--- src/rtl/sprite_draw_engine.sv ---
// sprite_draw_engine
//   Decodes the draw-sprite command (opcode 0x12) from the command decoder's
//   opcode/operand stream and expands its packed 1/2/4/8 bpp pixel data into
//   one frame-buffer write per visible pixel, with palette offset and clipping.
//
// Ports
//   clock_in, reset_in       single clock, synchronous active-high reset
//   op_code_in/_valid_in     command opcode, valid held for the whole command
//   operand_in/_valid_in     operand byte; valid is a level held >= 2 cycles
//   operand_count_in         1-based index of the operand currently presented
//   pixel_addr_out           (y+row)*DISPLAY_WIDTH + (x+col)
//   pixel_color_out          palette index written to the buffer
//   pixel_valid_out          write request, held until pixel_ready_in
//   pixel_ready_in           buffer accepts when valid && ready
//   busy_out                 engine is not idle
//   overflow_out             sticky: a data byte was dropped
//   error_out                sticky: a width==0 command was received
module sprite_draw_engine #(
    parameter int DISPLAY_WIDTH  = 640,
    parameter int DISPLAY_HEIGHT = 400,
    parameter int COLOR_BITS     = 4,
    parameter int ADDR_BITS      = 18
) (
    input  logic                  clock_in,
    input  logic                  reset_in,
    input  logic [7:0]            op_code_in,
    input  logic                  op_code_valid_in,
    input  logic [7:0]            operand_in,
    input  logic                  operand_valid_in,
    input  logic [31:0]           operand_count_in,
    output logic [ADDR_BITS-1:0]  pixel_addr_out,
    output logic [COLOR_BITS-1:0] pixel_color_out,
    output logic                  pixel_valid_out,
    input  logic                  pixel_ready_in,
    output logic                  busy_out,
    output logic                  overflow_out,
    output logic                  error_out
);

    localparam logic [7:0] OP_DRAW_SPRITE = 8'h12;

    typedef enum logic [1:0] {
        IDLE,
        HEADER,
        STREAM,
        IGNORE
    } state_t;

    state_t state, state_next;

    // Slot width implied by the sprite's colour count.
    function automatic logic [3:0] bpp_from_colours(input logic [7:0] colours);
        logic [3:0] bpp;
        if (colours == 8'd0)       bpp = 4'd8;
        else if (colours <= 8'd2)  bpp = 4'd1;
        else if (colours <= 8'd4)  bpp = 4'd2;
        else if (colours <= 8'd16) bpp = 4'd4;
        else                       bpp = 4'd8;
        return bpp;
    endfunction

    // Saturate the used field width to what the buffer can store.
    function automatic logic [3:0] clamp_bpp(input logic [3:0] bpp);
        logic [3:0] r;
        r = bpp;
        if (32'(bpp) > COLOR_BITS) r = 4'(COLOR_BITS);
        return r;
    endfunction

    function automatic logic [3:0] fields_per_byte(input logic [3:0] bpp);
        logic [3:0] n;
        case (bpp)
            4'd1:    n = 4'd8;
            4'd2:    n = 4'd4;
            4'd4:    n = 4'd2;
            default: n = 4'd1;
        endcase
        return n;
    endfunction

    // ---- Stage p0: register operand/opcode inputs for edge detection ----
    logic        op_vld_p0;
    logic        opd_vld_p0;
    logic        opd_vld_p1;
    logic [7:0]  opd_p0;
    logic [31:0] opd_cnt_p0;

    always_ff @(posedge clock_in) begin
        if (reset_in) begin
            op_vld_p0  <= 1'b0;
            opd_vld_p0 <= 1'b0;
            opd_vld_p1 <= 1'b0;
        end else begin
            op_vld_p0  <= op_code_valid_in;
            opd_vld_p0 <= operand_valid_in;
            opd_vld_p1 <= opd_vld_p0;
        end
        opd_p0     <= operand_in;
        opd_cnt_p0 <= operand_count_in;
    end

    // One operand per rising edge of the registered valid level.
    logic accept;
    logic cmd_start;
    logic hdr_done;
    logic data_in;

    assign accept    = opd_vld_p0 && !opd_vld_p1;
    assign cmd_start = op_code_valid_in && !op_vld_p0 && (op_code_in == OP_DRAW_SPRITE);
    assign hdr_done  = (state == HEADER) && op_code_valid_in && accept && (opd_cnt_p0 == 32'd8);
    assign data_in   = (state == STREAM) && op_code_valid_in && accept && (opd_cnt_p0 >= 32'd9);

    // ---- Stage p1: header registers, unpack/hold buffers, pixel position ----
    logic [15:0] x_r, y_r, w_r;
    logic [7:0]  pal_off_r;
    logic [3:0]  sbpp_r;
    logic [3:0]  cbpp_r;

    logic        unpack_full, hold_full;
    logic [7:0]  unpack_byte, hold_byte;
    logic [3:0]  fields_left;
    logic [15:0] col, row;

    logic [16:0]          sum_x, sum_y;
    logic                 clipped;
    logic [7:0]           slot;
    logic [7:0]           field;
    logic [COLOR_BITS-1:0] pix_color;
    logic [ADDR_BITS-1:0]  pix_addr;
    logic                 out_free;
    logic                 advance;
    logic                 unpack_frees;
    logic                 pending;

    // Sums are 17 bits so an off-screen x or y never wraps back on screen.
    assign sum_x   = {1'b0, x_r} + {1'b0, col};
    assign sum_y   = {1'b0, y_r} + {1'b0, row};
    assign clipped = (sum_x >= 17'(DISPLAY_WIDTH)) || (sum_y >= 17'(DISPLAY_HEIGHT));

    // Current slot sits in the top sbpp bits; only its low cbpp bits are used
    // when the colour count exceeds what COLOR_BITS can hold.
    assign slot      = unpack_byte >> (4'd8 - sbpp_r);
    assign field     = slot & (8'hFF >> (4'd8 - cbpp_r));
    assign pix_color = COLOR_BITS'(pal_off_r) + COLOR_BITS'(field);
    assign pix_addr  = ADDR_BITS'(32'(sum_y) * 32'(DISPLAY_WIDTH) + 32'(sum_x));

    assign out_free     = !pixel_valid_out || pixel_ready_in;
    assign advance      = (state == STREAM) && unpack_full && out_free;
    assign unpack_frees = advance && (fields_left == 4'd1);
    assign pending      = unpack_full || hold_full || pixel_valid_out;

    always_ff @(posedge clock_in) begin
        if (reset_in) begin
            state <= IDLE;
        end else begin
            state <= state_next;
        end
    end

    always_comb begin
        state_next = state;
        case (state)
            IDLE: begin
                if (cmd_start) state_next = HEADER;
            end
            HEADER: begin
                if (!op_code_valid_in)  state_next = IDLE;
                else if (hdr_done)      state_next = (w_r == 16'd0) ? IGNORE : STREAM;
            end
            STREAM: begin
                if (!op_code_valid_in && !pending) state_next = IDLE;
            end
            IGNORE: begin
                if (!op_code_valid_in) state_next = IDLE;
            end
            default: state_next = IDLE;
        endcase
    end

    assign busy_out = (state != IDLE);

    always_ff @(posedge clock_in) begin
        // Header capture, MSB first for the 16-bit fields.
        if ((state == HEADER) && op_code_valid_in && accept) begin
            case (opd_cnt_p0)
                32'd1: x_r[15:8] <= opd_p0;
                32'd2: x_r[7:0]  <= opd_p0;
                32'd3: y_r[15:8] <= opd_p0;
                32'd4: y_r[7:0]  <= opd_p0;
                32'd5: w_r[15:8] <= opd_p0;
                32'd6: w_r[7:0]  <= opd_p0;
                32'd7: begin
                    sbpp_r <= bpp_from_colours(opd_p0);
                    cbpp_r <= clamp_bpp(bpp_from_colours(opd_p0));
                end
                32'd8: pal_off_r <= opd_p0;
                default: ;
            endcase
        end

        if (reset_in) begin
            pixel_valid_out <= 1'b0;
            pixel_addr_out  <= '0;
            pixel_color_out <= '0;
            unpack_full     <= 1'b0;
            hold_full       <= 1'b0;
            col             <= '0;
            row             <= '0;
            overflow_out    <= 1'b0;
            error_out       <= 1'b0;
        end else begin
            if (hdr_done && (w_r == 16'd0)) error_out <= 1'b1;

            if (state == IDLE) begin
                unpack_full <= 1'b0;
                hold_full   <= 1'b0;
                col         <= '0;
                row         <= '0;
            end

            // ---- Stage p2: output register, one field per free slot ----
            if (advance) begin
                // A clipped pixel still uses this cycle, with valid low.
                pixel_valid_out <= !clipped;
                if (!clipped) begin
                    pixel_addr_out  <= pix_addr;
                    pixel_color_out <= pix_color;
                end
                if (col == w_r - 16'd1) begin
                    col <= '0;
                    row <= row + 16'd1;
                end else begin
                    col <= col + 16'd1;
                end
                unpack_byte <= unpack_byte << sbpp_r;
                fields_left <= fields_left - 4'd1;
            end else if (pixel_ready_in) begin
                pixel_valid_out <= 1'b0;
            end

            // Buffer refill; hold is only ever full while unpack is full.
            if (data_in) begin
                if (!unpack_full || (unpack_frees && !hold_full)) begin
                    unpack_byte <= opd_p0;
                    fields_left <= fields_per_byte(sbpp_r);
                    unpack_full <= 1'b1;
                end else if (unpack_frees) begin
                    unpack_byte <= hold_byte;
                    fields_left <= fields_per_byte(sbpp_r);
                    hold_byte   <= opd_p0;
                end else if (!hold_full) begin
                    hold_byte <= opd_p0;
                    hold_full <= 1'b1;
                end else begin
                    overflow_out <= 1'b1;
                end
            end else if (unpack_frees) begin
                if (hold_full) begin
                    unpack_byte <= hold_byte;
                    fields_left <= fields_per_byte(sbpp_r);
                    hold_full   <= 1'b0;
                end else begin
                    unpack_full <= 1'b0;
                end
            end
        end
    end

endmodule

--- config.mk ---
export PLATFORM = ihp-sg13g2
export DESIGN_NAME = sprite_draw_engine
export DESIGN_NICKNAME = d
export VERILOG_FILES = /design/src/rtl/sprite_draw_engine.sv
export SDC_FILE = /design/constraint.sdc
export NUM_CORES = 1
export LEC_CHECK = 0
export ABC_AREA = 0
export BUFFER_PORTS_ARGS = -buffer_cell sg13g2_buf_2
export CAP_MARGIN = 20
export CORE_ASPECT_RATIO = 0.9
export CORE_MARGIN = 20
export CORE_UTILIZATION = 45
export CTS_CLUSTER_SIZE = 7
export DETAILED_ROUTE_END_ITERATION = 16
export GPL_ROUTABILITY_DRIVEN = 0
export GPL_TIMING_DRIVEN = 0
export PLACE_DENSITY = 0.68
export SETUP_SLACK_MARGIN = 0.05
export SKIP_CTS_REPAIR_TIMING = 1
export SLEW_MARGIN = 20
export SYNTH_ARGS = -nofsm -noshare
export SYNTH_HDL_FRONTEND = slang
export SYNTH_SLANG_ARGS = --single-unit
--- constraint.sdc ---
create_clock -name clock_in -period 7.15 [get_ports clock_in]
set_clock_uncertainty 0.1 [all_clocks]
set_input_delay 0.3575 -clock clock_in [delete_from_list [all_inputs] [get_ports clock_in]]
set_output_delay 0.3575 -clock clock_in [all_outputs]
set_load 0.02 [all_outputs]
==> impl_summary.log, run 1 <==
[metrics] hold-critical path endpoint: opd_vld_p0$_SDFF_PP0_
[metrics] Placement Setup Slack: 3.66 ns
[metrics] flip-flop and latch count after synthesis: 184
[metrics] actual slew at the worst max-slew pin: 0.483 ns
[metrics] final instance area: 25,600 sq um
[metrics] Metal4 capacity usage during global routing: less than 1%
[metrics] category of the critical setup timing path: flop to flop
[metrics] complex-gate fraction of the synthesized area: between 10% and 20%
[metrics] startpoint type of the worst setup path: flop
[metrics] Synth-to-Final Area Change: 22.4%
[metrics] number of max-fanout violations in the final report: 1
[metrics] footprint of the multi-input gates: about 11,000 sq um
[metrics] Syn Inst Count: 1,349
[metrics] setup slack of the most critical reg-to-reg path: between 3 and 4 ns
[metrics] total global-route track usage: under 10%
[metrics] routing usage on Metal3: between 10 and 15%
[metrics] maximum frequency from static timing analysis: 285 MHz
[metrics] count of different cell masters after synthesis: 40
[metrics] relative slew slack: between 80 and 90%
[metrics] CP Capture Type: flop
[metrics] number of iterations in the first detailed-routing pass: 4
[metrics] total power density per cell area: 96.3 nW/um^2
[metrics] primary flip-flop cell chosen by synthesis mapping: dfrbpq_1
[metrics] row count: 53
[metrics] Final Max Slew Viols: 0
[metrics] Avg Vias per Cell: around 5.8
[metrics] RSZ-0062 raised after global routing: false
[metrics] fin worst setup slack: 3.65 ns
[metrics] Arrival @ worst endpoint: between 3 and 4 ns
[metrics] via total after detailed routing: approximately 10,000
[metrics] net switching component of the power: approximately 0.00038 W
[metrics] sequential share of the synthesized area: 43.1%
[metrics] IR Drop Worst-Case VDD: approximately 2100 uV
[metrics] number of instances on the worst hold path: 2
[metrics] xor/xnor share of the synthesized area: under 10%
[metrics] initial detailed-routing violation count: around 600
[metrics] largest fanout on the critical path: 8
[metrics] standard cell area after detailed placement: between 20,000 and 25,000 sq um
[metrics] cell types with the largest area share after synthesis: dfrbpq_1 (43%), mux2_1 (6.0%), xnor2_1 (5.8%), nand2_1 (4.9%), a21oi_1 (4.3%)
[metrics] RR Startpoint: row[4]$_SDFF_PP0_
[metrics] sequential fraction of design power: 56.7%
[metrics] dominant combinational cell family by area after synthesis: simple AND/OR/NAND/NOR gates
[metrics] Worst R2R Path Depth: 22
[metrics] path class of the lowest-slack min-delay path: input pin to flop
[metrics] Root Driver: buf_8
[metrics] area of the core region: between 40,000 and 50,000 sq um
[metrics] summed negative setup slack over all endpoints: 0 ns
[metrics] DPL Wire Length: approximately 35,000 um
[metrics] maximum number of pins on one net before global-route repair: 17
[metrics] clock latency on the worst-skew pair: ~0.38 ns
[metrics] combinational fraction of design power: ~2.4%
[metrics] total length of routed wires: between 40,000 and 50,000 um
[metrics] combined flip-flop and latch cell area: between 9000 and 10,000 sq um
[metrics] startpoint of the most critical setup path: row[4]$_SDFF_PP0_
[metrics] Metal2 track demand over resource in global routing: a little over a fifth
[metrics] Yosys top cell by area: dfrbpq_1
[metrics] number of warnings reported in the yosys synthesis log: 1
[metrics] clock buffers created by TritonCTS: 49
[metrics] reg2reg end: pixel_addr_out[15]$_SDFFE_PP0P_
[metrics] wire length on Metal4: ~1600 um
[metrics] first-pass GRT wire length: 68,800 um
[metrics] Final nets: around 1,800
[metrics] CTS Sinks: around 180
[metrics] total count of hold-check failures in the final report: 0
[metrics] outcome: finished with violations
[metrics] Avg Cell Area, Syn: approximately 15 sq um
[metrics] Clock Path Buffers: 3
[metrics] DIE HEIGHT: around 240 um
[metrics] total overflow reported by the global router: 0
[metrics] source of the worst hold timing path: operand_valid_in
[metrics] fill cell total of the finished layout: 2,497
[metrics] post-layout utilization of the core: 56.4%
[metrics] via count of the first global-routing pass: roughly 10,000
[metrics] Die X: 267 um
[metrics] wire length per cell: between 20 and 30 um
[metrics] top-level I/O count: 79
[metrics] initial core utilization: 46.0%
[metrics] number of DRC violations after detailed routing: 0
[metrics] Metal3 wirelength from detailed routing: between 20,000 and 25,000 um
[metrics] Die ar.: ~65,000 sq um
[metrics] portion of netlist area occupied by mux cells: around 6.7%
[metrics] grt peak-use layer: Metal2
[metrics] antenna-violating nets left: 0
[metrics] CTS tree: built
[metrics] failing checks: fanout limit
[metrics] Port-buffer cells: 78
[metrics] basic-gate share of the synthesized area counting and, or, nand and nor cells: 22.7%
[metrics] Metal2 wire length: 23,600 um
[metrics] power consumption: 0.00246 W
[metrics] fraction of final layout cells with drive strength greater than 1: about a tenth
[metrics] clock transition time at the flip-flop clock pins of the worst setup and hold paths: about 0.03 ns
[metrics] fraction of power consumed by the clock network: around two fifths
[metrics] fraction of post-synthesis cell area in the top cell type by area: between 40% and 50%
[metrics] required time of the critical path: 7.28 ns
[metrics] netlist area before placement: roughly 21,000 sq um
[metrics] TAP cells: 0
[metrics] antenna violations before repair: 0
[metrics] share of the clock period used by the worst path after layout: approximately half
[metrics] Switching Share: roughly 15%
[metrics] internal portion of total power: ~0.0021 W
[metrics] number of H-tree branching levels: 5
[metrics] leakage power: about 1400 nW
[metrics] final setup vio count: 0
[metrics] max-capacitance violation count: 0
[metrics] diode insertion count for antenna repair: 0
[metrics] shortest period the worst path allows: approximately 3.5 ns
## layout by cell type (no fill, tap or decap), types with 69 or more instances in the layout
cell,count
a21oi_1,100
dfrbpq_1,184
nor2_1,106
mux2_1,69
buf_1,162
xnor2_1,83
o21ai_1,97
buf_2,90
tiehi,184
nand2_1,142
## cell families after synthesis
kind of cell | count (synthesis)
xor+xnor | 113
other cells | 1
buf+inv | 168
compound gates | 274
mux | 73
flops | 184
simple gates | 536
## cell usage after synthesis (5+ instances only)
cell	number
a21o_1	21
a21oi_1	100
a221oi_1	22
a22oi_1	32
and2_1	44
and3_1	17
buf_1	100
buf_2	12
buf_8	7
dfrbpq_1	184
inv_1	43
mux2_1	69
nand2_1	142
nand2b_1	14
nand3_1	39
nand3b_1	14
nand4_1	22
nor2_1	106
nor2b_1	19
nor3_1	44
nor4_1	23
o21ai_1	97
or2_1	23
or3_1	8
or4_1	5
xnor2_1	83
xor2_1	30
## worst max-delay path by stage
stage / end / slack, ns / cells after the start
after floorplan: row[15]$_SDFF_PP0_ / 4.52 / 18
after global placement: pixel_addr_out[3]$_SDFFE_PP0P_ / 4.12 / 19
after detailed placement: pixel_addr_out[14]$_SDFFE_PP0P_ / 3.66 / 22
after CTS: pixel_addr_out[14]$_SDFFE_PP0P_ / 3.65 / 22
after global routing: pixel_addr_out[15]$_SDFFE_PP0P_ / 3.27 / 20
final: pixel_addr_out[15]$_SDFFE_PP0P_ / 3.65 / 22
## registers in the layout, summed over array words and instances, names as in the netlist, 8 cells and up
| signal | flops |
|---|---|
| unpack_byte | 8 |
| row | 16 |
| hold_byte | 8 |
| opd_cnt_p0 | 32 |
| w_r | 16 |
| opd_p0 | 8 |
| y_r | 16 |
| x_r | 16 |
| pixel_addr_out | 18 |
| col | 16 |
## power by group through the flow
stage               logic [W]  registers (W)  clock network (W)
floorplan           0.0000207        0.00141                  0
global placement    0.0000397        0.00141                  0
detailed placement  0.0000428        0.00141                  0
CTS                 0.0000431        0.00140            0.00102
global route        0.0000656        0.00140            0.00107
finish              0.0000595        0.00140            0.00101
## layout make-up
class / count / area share (%)
Buffer: 123 / 4.25
Clock buffer: 49 / 5.88
Clock inverter: 8 / 0.170
Inverter: 45 / 0.971
Multi-Input combinational cell: 996 / 41.2
Sequential cell: 184 / 35.2
Tie cell: 184 / 5.22
Timing Repair Buffer: 180 / 7.08
## worst max-delay path, stage by stage, from the launching register on
cell,delay [ns]
dfrbpq_1,0.18
buf_8,0.08
buf_1,0.13
or2_1,0.14
buf_2,0.09
and3_1,0.09
a22oi_1,0.08
buf_2,0.12
nand3_1,0.16
nand4_1,0.10
nand3b_1,0.22
o21ai_1,0.25
a21oi_1,0.17
a21oi_1,0.15
a21o_1,0.15
mux4_1,0.18
nor4_1,0.18
and3_1,0.15
buf_2,0.10
buf_8,0.08
buf_1,0.26
nand2_1,0.13
a21oi_1,0.09
## layer usage
| layer | part of all wire, % | up-vias |
|---|---|---|
| Metal3 | 45 | 221 |
| Metal4 | 3.4 | 0 |
| Metal5 | 0 | - |
| Metal2 | 52 | 4629 |
| Metal1 | - | 5429 |
## per-stage QoR
stage / cells / hold WS [ns]
5_1_grt: 1769 / 0.0146
3_3_place_gp: 1610 / 0.174
3_5_place_dp: 1672 / 0.181
4_1_cts: 1729 / -0.0783
2_1_floorplan: 1532 / 0.164
6_report: 1769 / 0.0457
(Power assumes the default switching activity.)
==> inputs of run 2 (changes only) <==
--- a/config.mk
+++ b/config.mk
@@ -5,7 +5,7 @@
 export SDC_FILE = /design/constraint.sdc
 export NUM_CORES = 1
 export LEC_CHECK = 0
-export ABC_AREA = 0
+export ABC_AREA = 1
 export BUFFER_PORTS_ARGS = -buffer_cell sg13g2_buf_2
 export CAP_MARGIN = 20
 export CORE_ASPECT_RATIO = 0.9
@@ -15,7 +15,7 @@
 export DETAILED_ROUTE_END_ITERATION = 16
 export GPL_ROUTABILITY_DRIVEN = 0
 export GPL_TIMING_DRIVEN = 0
-export PLACE_DENSITY = 0.68
+export PLACE_DENSITY = 0.69
 export SETUP_SLACK_MARGIN = 0.05
 export SKIP_CTS_REPAIR_TIMING = 1
 export SLEW_MARGIN = 20
==> constraint.sdc (replaced) <==
create_clock -name clock_in -period 3.55 [get_ports clock_in]
set_clock_uncertainty 0.1 [all_clocks]
set_input_delay 0.1775 -clock clock_in [delete_from_list [all_inputs] [get_ports clock_in]]
set_output_delay 0.1775 -clock clock_in [all_outputs]
set_load 0.02 [all_outputs]
==> impl_summary.log, run 2 <==
[metrics] outcome: finished with violations
[metrics] failing checks: fanout limit
[metrics] grt peak-use layer: Metal2
[metrics] number of flip-flops in the largest register: 32 (unchanged)
[metrics] Avg Vias per Cell: 5.49 (-5.5%)
[metrics] number of H-tree branching levels: 5 (unchanged)
[metrics] antenna violations before repair: 0 (unchanged)
[metrics] fraction of final layout cells with drive strength greater than 1: 8.81% (-0.57 points)
[metrics] routing usage on Metal3: 13.8% (-1.1 points)
[metrics] path class of the lowest-slack min-delay path: input pin to flop
[metrics] Synth-to-Final Area Change: 24.1%
[metrics] Final Max Slew Viols: 0 (unchanged)
[metrics] Port-buffer cells: 77 (-1.3%)
[metrics] Root Driver: buf_8
[metrics] total power density per cell area: 211 nW/um^2 (+120%)
[metrics] clock transition time at the flip-flop clock pins of the worst setup and hold paths: 0.03 ns (about the same)
[metrics] DIE HEIGHT: 236 um (-3.6%)
[metrics] total count of hold-check failures in the final report: 0 (unchanged)
[metrics] required time of the critical path: 3.68 ns (-3.60 ns)
[metrics] CTS tree: built
[metrics] row count: 51 (-3.8%)
[metrics] largest fanout on the critical path: 6 (-2)
[metrics] number of DRC violations after detailed routing: 0 (unchanged)
[metrics] area of the core region: 41,800 sq um (-7.9%)
[metrics] Clock Path Buffers: 3 (unchanged)
[metrics] RR Startpoint: w_r[0]$_DFFE_PP_
[metrics] total length of routed wires: 40,000 um (-13%)
[metrics] Metal2 track demand over resource in global routing: 21.2% (-0.64 points)
[metrics] first-pass GRT wire length: 60,200 um (-13%)
[metrics] TAP cells: 0 (unchanged)
[metrics] antenna-violating nets left: 0 (unchanged)
[metrics] wire length per cell: 22.6 um (-13%)
[metrics] category of the critical setup timing path: flop to flop
[metrics] sequential share of the synthesized area: 47.1% (+3.9 points)
[metrics] Final nets: 1,817 (+0.055%)
[metrics] maximum number of pins on one net before global-route repair: 17 (unchanged)
[metrics] CP Capture Type: flop
[metrics] placed instance count: 1,661 (-0.66%)
[metrics] Syn Inst Count: 1,365 (+1.2%)
[metrics] top-level I/O count: 79 (unchanged)
[metrics] power consumption: 0.00501 W (+100%)
[metrics] cell types with the largest area share after synthesis: dfrbpq_1 (47%), nand2_1 (12%), o21ai_1 (6.6%), xnor2_1 (5.0%), a21oi_1 (4.9%)
[metrics] largest incremental delay on the critical path: 0.21 ns (-0.05 ns)
[metrics] Metal2 wire length: 21,600 um (-8.8%)
[metrics] Metal4 capacity usage during global routing: 0.0289% (-0.15 points)
[metrics] maximum frequency from static timing analysis: 316 MHz (+11%)
[metrics] IR Drop Worst-Case VDD: 6060 uV (+190%)
[metrics] number of iterations in the first detailed-routing pass: 4 (unchanged)
[metrics] total global-route track usage: 8.57% (-0.47 points)
[metrics] netlist area before placement: 19,200 sq um (-8.4%)
[metrics] shortest period the worst path allows: 3.16 ns (-0.343 ns)
[metrics] Top Registers: opd_cnt_p0 x32, pixel_addr_out x18
[metrics] primary flip-flop cell chosen by synthesis mapping: dfrbpq_1
[metrics] cell with the most instances on the worst path: nor2_2
[metrics] summed negative setup slack over all endpoints: 0 ns (unchanged)
[metrics] clock buffers created by TritonCTS: 49 (unchanged)
[metrics] most frequent cells after synthesis: nand2_1 (318), dfrbpq_1 (184), inv_1 (160)
[metrics] DPL Wire Length: 31,000 um (-11%)
[metrics] source of the worst hold timing path: op_code_in[6]
[metrics] wire length on Metal4: 1360 um (-13%)
[metrics] Slowest cell on crit path: dfrbpq_1
[metrics] RSZ-0062 raised after global routing: false
[metrics] max-capacitance violation count: 0 (unchanged)
[metrics] initial detailed-routing violation count: 422 (-32%)
[metrics] Metal3 wirelength from detailed routing: 17,100 um (-17%)
[metrics] leakage power: 1250 nW (-8.9%)
[metrics] fraction of post-synthesis cell area in the top cell type by area: 47.1% (+3.9 points)
[metrics] number of warnings reported in the yosys synthesis log: 1 (unchanged)
[metrics] fill cell total of the finished layout: 2,311 (-7.4%)
[metrics] actual slew at the worst max-slew pin: 0.492 ns (+0.00851 ns)
[metrics] final setup vio count: 0 (unchanged)
[metrics] via count of the first global-routing pass: 9,282 (-8.0%)
[metrics] post-layout utilization of the core: 56.8% (+0.46 points)
[metrics] total overflow reported by the global router: 0 (unchanged)
[metrics] clock latency on the worst-skew pair: 0.40 ns (+0.02 ns)
[metrics] Yosys top cell by area: dfrbpq_1
[metrics] highest-count cells in the layout ignoring fill and taps: nand2_1 (318), dfrbpq_1 (184), tiehi (184)
[metrics] Arrival @ worst endpoint: 3.29 ns (-0.35 ns)
[metrics] share of the clock period used by the worst path after layout: 89.0% (+40 points)
[metrics] most frequent standard cell in the layout excluding fill and tap cells: nand2_1
[metrics] Die X: 257 um (-3.6%)
[metrics] diode insertion count for antenna repair: 0 (unchanged)
[metrics] register with the highest flop count: opd_cnt_p0
[metrics] startpoint of the most critical setup path: w_r[0]$_DFFE_PP_
[metrics] most frequently used cell type in the post-synthesis netlist: nand2_1
[metrics] flip-flop and latch count after synthesis: 184 (unchanged)
[metrics] number of max-fanout violations in the final report: 1 (unchanged)
[metrics] CTS Sinks: 184 (unchanged)
[metrics] startpoint type of the worst setup path: flop
[metrics] non-filler instance count after layout: 1,770 (+0.057%)
[metrics] Avg Cell Area, Syn: 14.0 sq um (-9.4%)
[metrics] Die ar.: 60,700 sq um (-7.1%)
[metrics] initial core utilization: 45.8% (-0.25 points)
[metrics] relative slew slack: 80.4% (-0.34 points)
[metrics] via total after detailed routing: 9,719 (-5.4%)
[metrics] count of different cell masters after synthesis: 34 (-15%)
## run 2: cell types whose count changed in the layout (fill, tap and decap cells not counted), sizes merged, moves of 29 or more
cell,change
o21ai,+43
nor2,-34
nand2,+181
mux2,-68
inv,+116
buf,-93
and2,-43
nand3,+46
nand2b,+29
## run 2: final timing paths
path / end / slack (ns) / cells past startpoint
worst min register to register: pixel_addr_out[11]$_SDFFE_PP0P_ / 0.18 / 2
worst max-delay path: row[13]$_SDFF_PP0_ / 0.39 / 28
worst max register to register: row[13]$_SDFF_PP0_ / 0.39 / 28
worst min-delay path: state[0]$_SDFFE_PP0P_ / 0.08 / 6
## run 2: per-layer routing
metal   share of wire (%)  vias to the layer above
Metal4                3.4                        0
Metal2                 54                     4233
Metal5                  0                        -
Metal1                  -                     5225
Metal3                 43                      261
## run 2: through the flow
| step | setup WS [ns] | instance area [sq um] | hold WS, ns |
|---|---|---|---|
| 6_report | 0.389 | 23800 | 0.0833 |
| 3_3_place_gp | 0.482 | 21200 | 0.168 |
| 2_1_floorplan | 0.854 | 20500 | 0.110 |
| 4_1_cts | 0.203 | 23000 | -0.246 |
| 5_1_grt | 0.0571 | 23800 | 0.105 |
| 3_5_place_dp | 0.217 | 21400 | 0.169 |
## run 2: critical path: cells and delay by family, from the launching register on
family	cells	cell delay, ns
flops	1	0.21
simple gates	25	2.42
compound gates	1	0.07
xor+xnor	2	0.20
## run 2: cells by family after synthesis
logic type | synth area share [%]
AND/OR/NAND/NOR | 26.1
AO/OA/AOI/OAI | 13.7
buffers and inverters | 6.73
flip-flops | 47.1
XOR/XNOR | 6.29
multiplexers | 0.0947
other | 0.0379
## run 2: power breakdown
part	switching, W	internal (W)
clock	0.000678	0.00134
combinational	0.0000877	0.0000651
sequential	0.0000171	0.00281
## run 2: layout make-up
cell class | count | area (sq um) | share of cell area [%]
Clock buffer | 49 | 1500 | 6.33
Clock inverter | 8 | 43.5 | 0.183
Sequential cell | 184 | 9010 | 37.9
Inverter | 161 | 878 | 3.69
Multi-Input combinational cell | 970 | 8850 | 37.2
Buffer | 49 | 410 | 1.72
Timing Repair Buffer | 165 | 1740 | 7.33
Tie cell | 184 | 1340 | 5.62
==> inputs of run 3 (changes only) <==
--- a/config.mk
+++ b/config.mk
@@ -6,16 +6,16 @@
 export NUM_CORES = 1
 export LEC_CHECK = 0
 export ABC_AREA = 1
-export BUFFER_PORTS_ARGS = -buffer_cell sg13g2_buf_2
 export CAP_MARGIN = 20
 export CORE_ASPECT_RATIO = 0.9
 export CORE_MARGIN = 20
 export CORE_UTILIZATION = 45
 export CTS_CLUSTER_SIZE = 7
 export DETAILED_ROUTE_END_ITERATION = 16
+export DONT_BUFFER_PORTS = 1
 export GPL_ROUTABILITY_DRIVEN = 0
 export GPL_TIMING_DRIVEN = 0
-export PLACE_DENSITY = 0.69
+export PLACE_DENSITY_LB_ADDON = 0.1
 export SETUP_SLACK_MARGIN = 0.05
 export SKIP_CTS_REPAIR_TIMING = 1
 export SLEW_MARGIN = 20
==> impl_summary.log, run 3 (synthesis results as in run 2) <==
[metrics] CTS Sinks: 184 (unchanged)
[metrics] leakage power: 1290 nW (+2.7%)
[metrics] maximum number of pins on one net before global-route repair: 17 (unchanged)
[metrics] final instance area: 23,100 sq um (-2.9%)
[metrics] failing checks: fanout limit
[metrics] cell with the most instances on the worst path: nand2_1
[metrics] row count: 51 (unchanged)
[metrics] Arrival @ worst endpoint: 3.32 ns (+0.03 ns)
[metrics] register with the highest flop count: opd_cnt_p0
[metrics] reg2reg end: pixel_color_out[1]$_SDFFE_PP0P_
[metrics] highest-count cells in the layout ignoring fill and taps: nand2_1 (316), dfrbpq_1 (184), tiehi (184)
[metrics] wire length on Metal4: 931 um (-31%)
[metrics] DIE HEIGHT: 236 um (unchanged)
[metrics] Final Max Slew Viols: 0 (unchanged)
[metrics] fin worst setup slack: 0.372 ns (-0.0172 ns)
[metrics] category of the critical setup timing path: flop to flop
[metrics] final setup vio count: 0 (unchanged)
[metrics] summed negative setup slack over all endpoints: 0 ns (unchanged)
[metrics] total power density per cell area: 216 nW/um^2 (+2.6%)
[metrics] antenna violations before repair: 0 (unchanged)
[metrics] highest routed metal layer: Metal4
[metrics] largest fanout on the critical path: 8 (+2)
[metrics] relative slew slack: 72.6% (-7.8 points)
[metrics] number of H-tree branching levels: 5 (unchanged)
[metrics] via count of the first global-routing pass: 9,247 (-0.38%)
[metrics] shortest period the worst path allows: 3.18 ns (+0.0172 ns)
[metrics] clock transition time at the flip-flop clock pins of the worst setup and hold paths: 0.03 ns (about the same)
[metrics] top-level I/O count: 79 (unchanged)
[metrics] total count of hold-check failures in the final report: 0 (unchanged)
[metrics] RSZ-0062 raised after global routing: false
[metrics] area of the core region: 41,800 sq um (unchanged)
[metrics] total global-route track usage: 8.92% (+0.35 points)
[metrics] largest incremental delay on the critical path: 0.19 ns (-0.02 ns)
[metrics] path class of the lowest-slack min-delay path: input pin to flop
[metrics] clock latency on the worst-skew pair: 0.37 ns (-0.03 ns)
[metrics] Placement Setup Slack: -0.117 ns (-0.334 ns)
[metrics] initial core utilization: 45.8% (unchanged)
[metrics] DPL Wire Length: 31,900 um (+2.9%)
[metrics] total length of routed wires: 41,100 um (+2.6%)
[metrics] IR Drop Worst-Case VDD: 7460 uV (+23%)
[metrics] Top Registers: opd_cnt_p0 x32, pixel_addr_out x18
[metrics] Die X: 257 um (unchanged)
[metrics] Root Driver: buf_8
[metrics] share of the clock period used by the worst path after layout: 89.5% (+0.49 points)
[metrics] Slowest cell on crit path: dfrbpq_1
[metrics] fraction of final layout cells with drive strength greater than 1: 4.91% (-3.9 points)
[metrics] startpoint of the most critical setup path: row[1]$_SDFF_PP0_
[metrics] diode insertion count for antenna repair: 0 (unchanged)
[metrics] Critical Path End: pixel_color_out[1]$_SDFFE_PP0P_
[metrics] Synth-to-Final Area Change: 20.5%
[metrics] required time of the critical path: 3.69 ns (about the same)
[metrics] first-pass GRT wire length: 62,000 um (+3.0%)
[metrics] maximum frequency from static timing analysis: 315 MHz (-0.54%)
[metrics] outcome: finished with violations
[metrics] max-capacitance violation count: 0 (unchanged)
[metrics] Final nets: 1,737 (-4.4%)
[metrics] CP Capture Type: flop
[metrics] actual slew at the worst max-slew pin: 0.687 ns (+0.196 ns)
[metrics] Clock Path Buffers: 3 (unchanged)
[metrics] Metal3 wirelength from detailed routing: 18,700 um (+9.2%)
[metrics] Avg Vias per Cell: 5.51 (+0.35%)
[metrics] number of flip-flops in the largest register: 32 (unchanged)
[metrics] Metal2 wire length: 21,500 um (-0.48%)
[metrics] CTS tree: built
[metrics] number of DRC violations after detailed routing: 0 (unchanged)
[metrics] total overflow reported by the global router: 0 (unchanged)
[metrics] clock buffers created by TritonCTS: 49 (unchanged)
[metrics] setup slack of the most critical reg-to-reg path: 0.37 ns (-0.02 ns)
[metrics] Die ar.: 60,700 sq um (unchanged)
[metrics] number of max-fanout violations in the final report: 1 (unchanged)
[metrics] initial detailed-routing violation count: 434 (+2.8%)
[metrics] startpoint type of the worst setup path: flop
[metrics] Port-buffer cells: 0 (-100%)
[metrics] number of iterations in the first detailed-routing pass: 5 (+1)
[metrics] TAP cells: 0 (unchanged)
[metrics] wire length per cell: 24.3 um (+7.5%)
[metrics] Worst R2R Path Depth: 31 (+11%)
[metrics] standard cell area after detailed placement: 20,700 sq um (-3.3%)
[metrics] RR Startpoint: row[1]$_SDFF_PP0_
[metrics] via total after detailed routing: 9,312 (-4.2%)
[metrics] most frequent standard cell in the layout excluding fill and tap cells: nand2_1
[metrics] antenna-violating nets left: 0 (unchanged)
## run 3: cell types whose count changed in the layout (fill, tap and decap cells not counted), sizes merged
cell / delta
buf: -80
## run 3: worst min-delay path by stage
stage	startpoint	endpoint	slack [ns]	cells after the start
floorplan	operand_count_in[0]	opd_cnt_p0[0]$_DFF_P_	0.11	0
global placement	operand_in[5]	opd_p0[5]$_DFF_P_	0.11	0
detailed placement	operand_in[4]	opd_p0[4]$_DFF_P_	0.11	0
CTS	operand_count_in[9]	opd_cnt_p0[9]$_DFF_P_	-0.30	0
global route	reset_in	unpack_byte[3]$_DFFE_PN_	0.01	4
finish	reset_in	unpack_byte[3]$_DFFE_PN_	0.03	4
## run 3: layer usage
| layer | vias up | GRT usage, % |
|---|---|---|
| Metal1 | 5063 | - |
| Metal2 | 4101 | 21.2 |
| Metal3 | 148 | 15.1 |
| Metal4 | 0 | 0 |
| Metal5 | - | 0 |
## run 3: final cells by class
type | instances | area (sq um)
multi-input combinational | 970 | 8860
inverter | 161 | 878
tie | 184 | 1340
buffer | 49 | 415
fill | 2336 | 18700
clock inverter | 8 | 43.5
clock buffer | 49 | 1500
sequential | 184 | 9010
timing repair buffer | 85 | 1030
## run 3: worst max-delay path: cells and delay by family (launching register included)
family | cells | cell delay [ns]
AND/OR/NAND/NOR | 15 | 1.24
buffers and inverters | 11 | 0.94
AO/OA/AOI/OAI | 4 | 0.45
flip-flops | 1 | 0.19
XOR/XNOR | 1 | 0.14
## run 3: power by group
group | internal [W] | total [W] | switching, W
combinational | 0.0000513 | 0.000136 | 0.0000842
clock | 0.00134 | 0.00202 | 0.000676
sequential | 0.00281 | 0.00283 | 0.0000173
## run 3: through the flow
stage | instances | hold WS (ns) | util (%) | power [W]
after CTS | 1641 | -0.297 | 53.3 | 0.00498
final | 1690 | 0.0257 | 55.2 | 0.00499
after detailed placement | 1584 | 0.110 | 49.6 | 0.00296
after floorplan | 1548 | 0.110 | - | 0.00292
after global placement | 1548 | 0.110 | 49.0 | 0.00295
after global routing | 1690 | 0.0149 | 55.2 | 0.00512
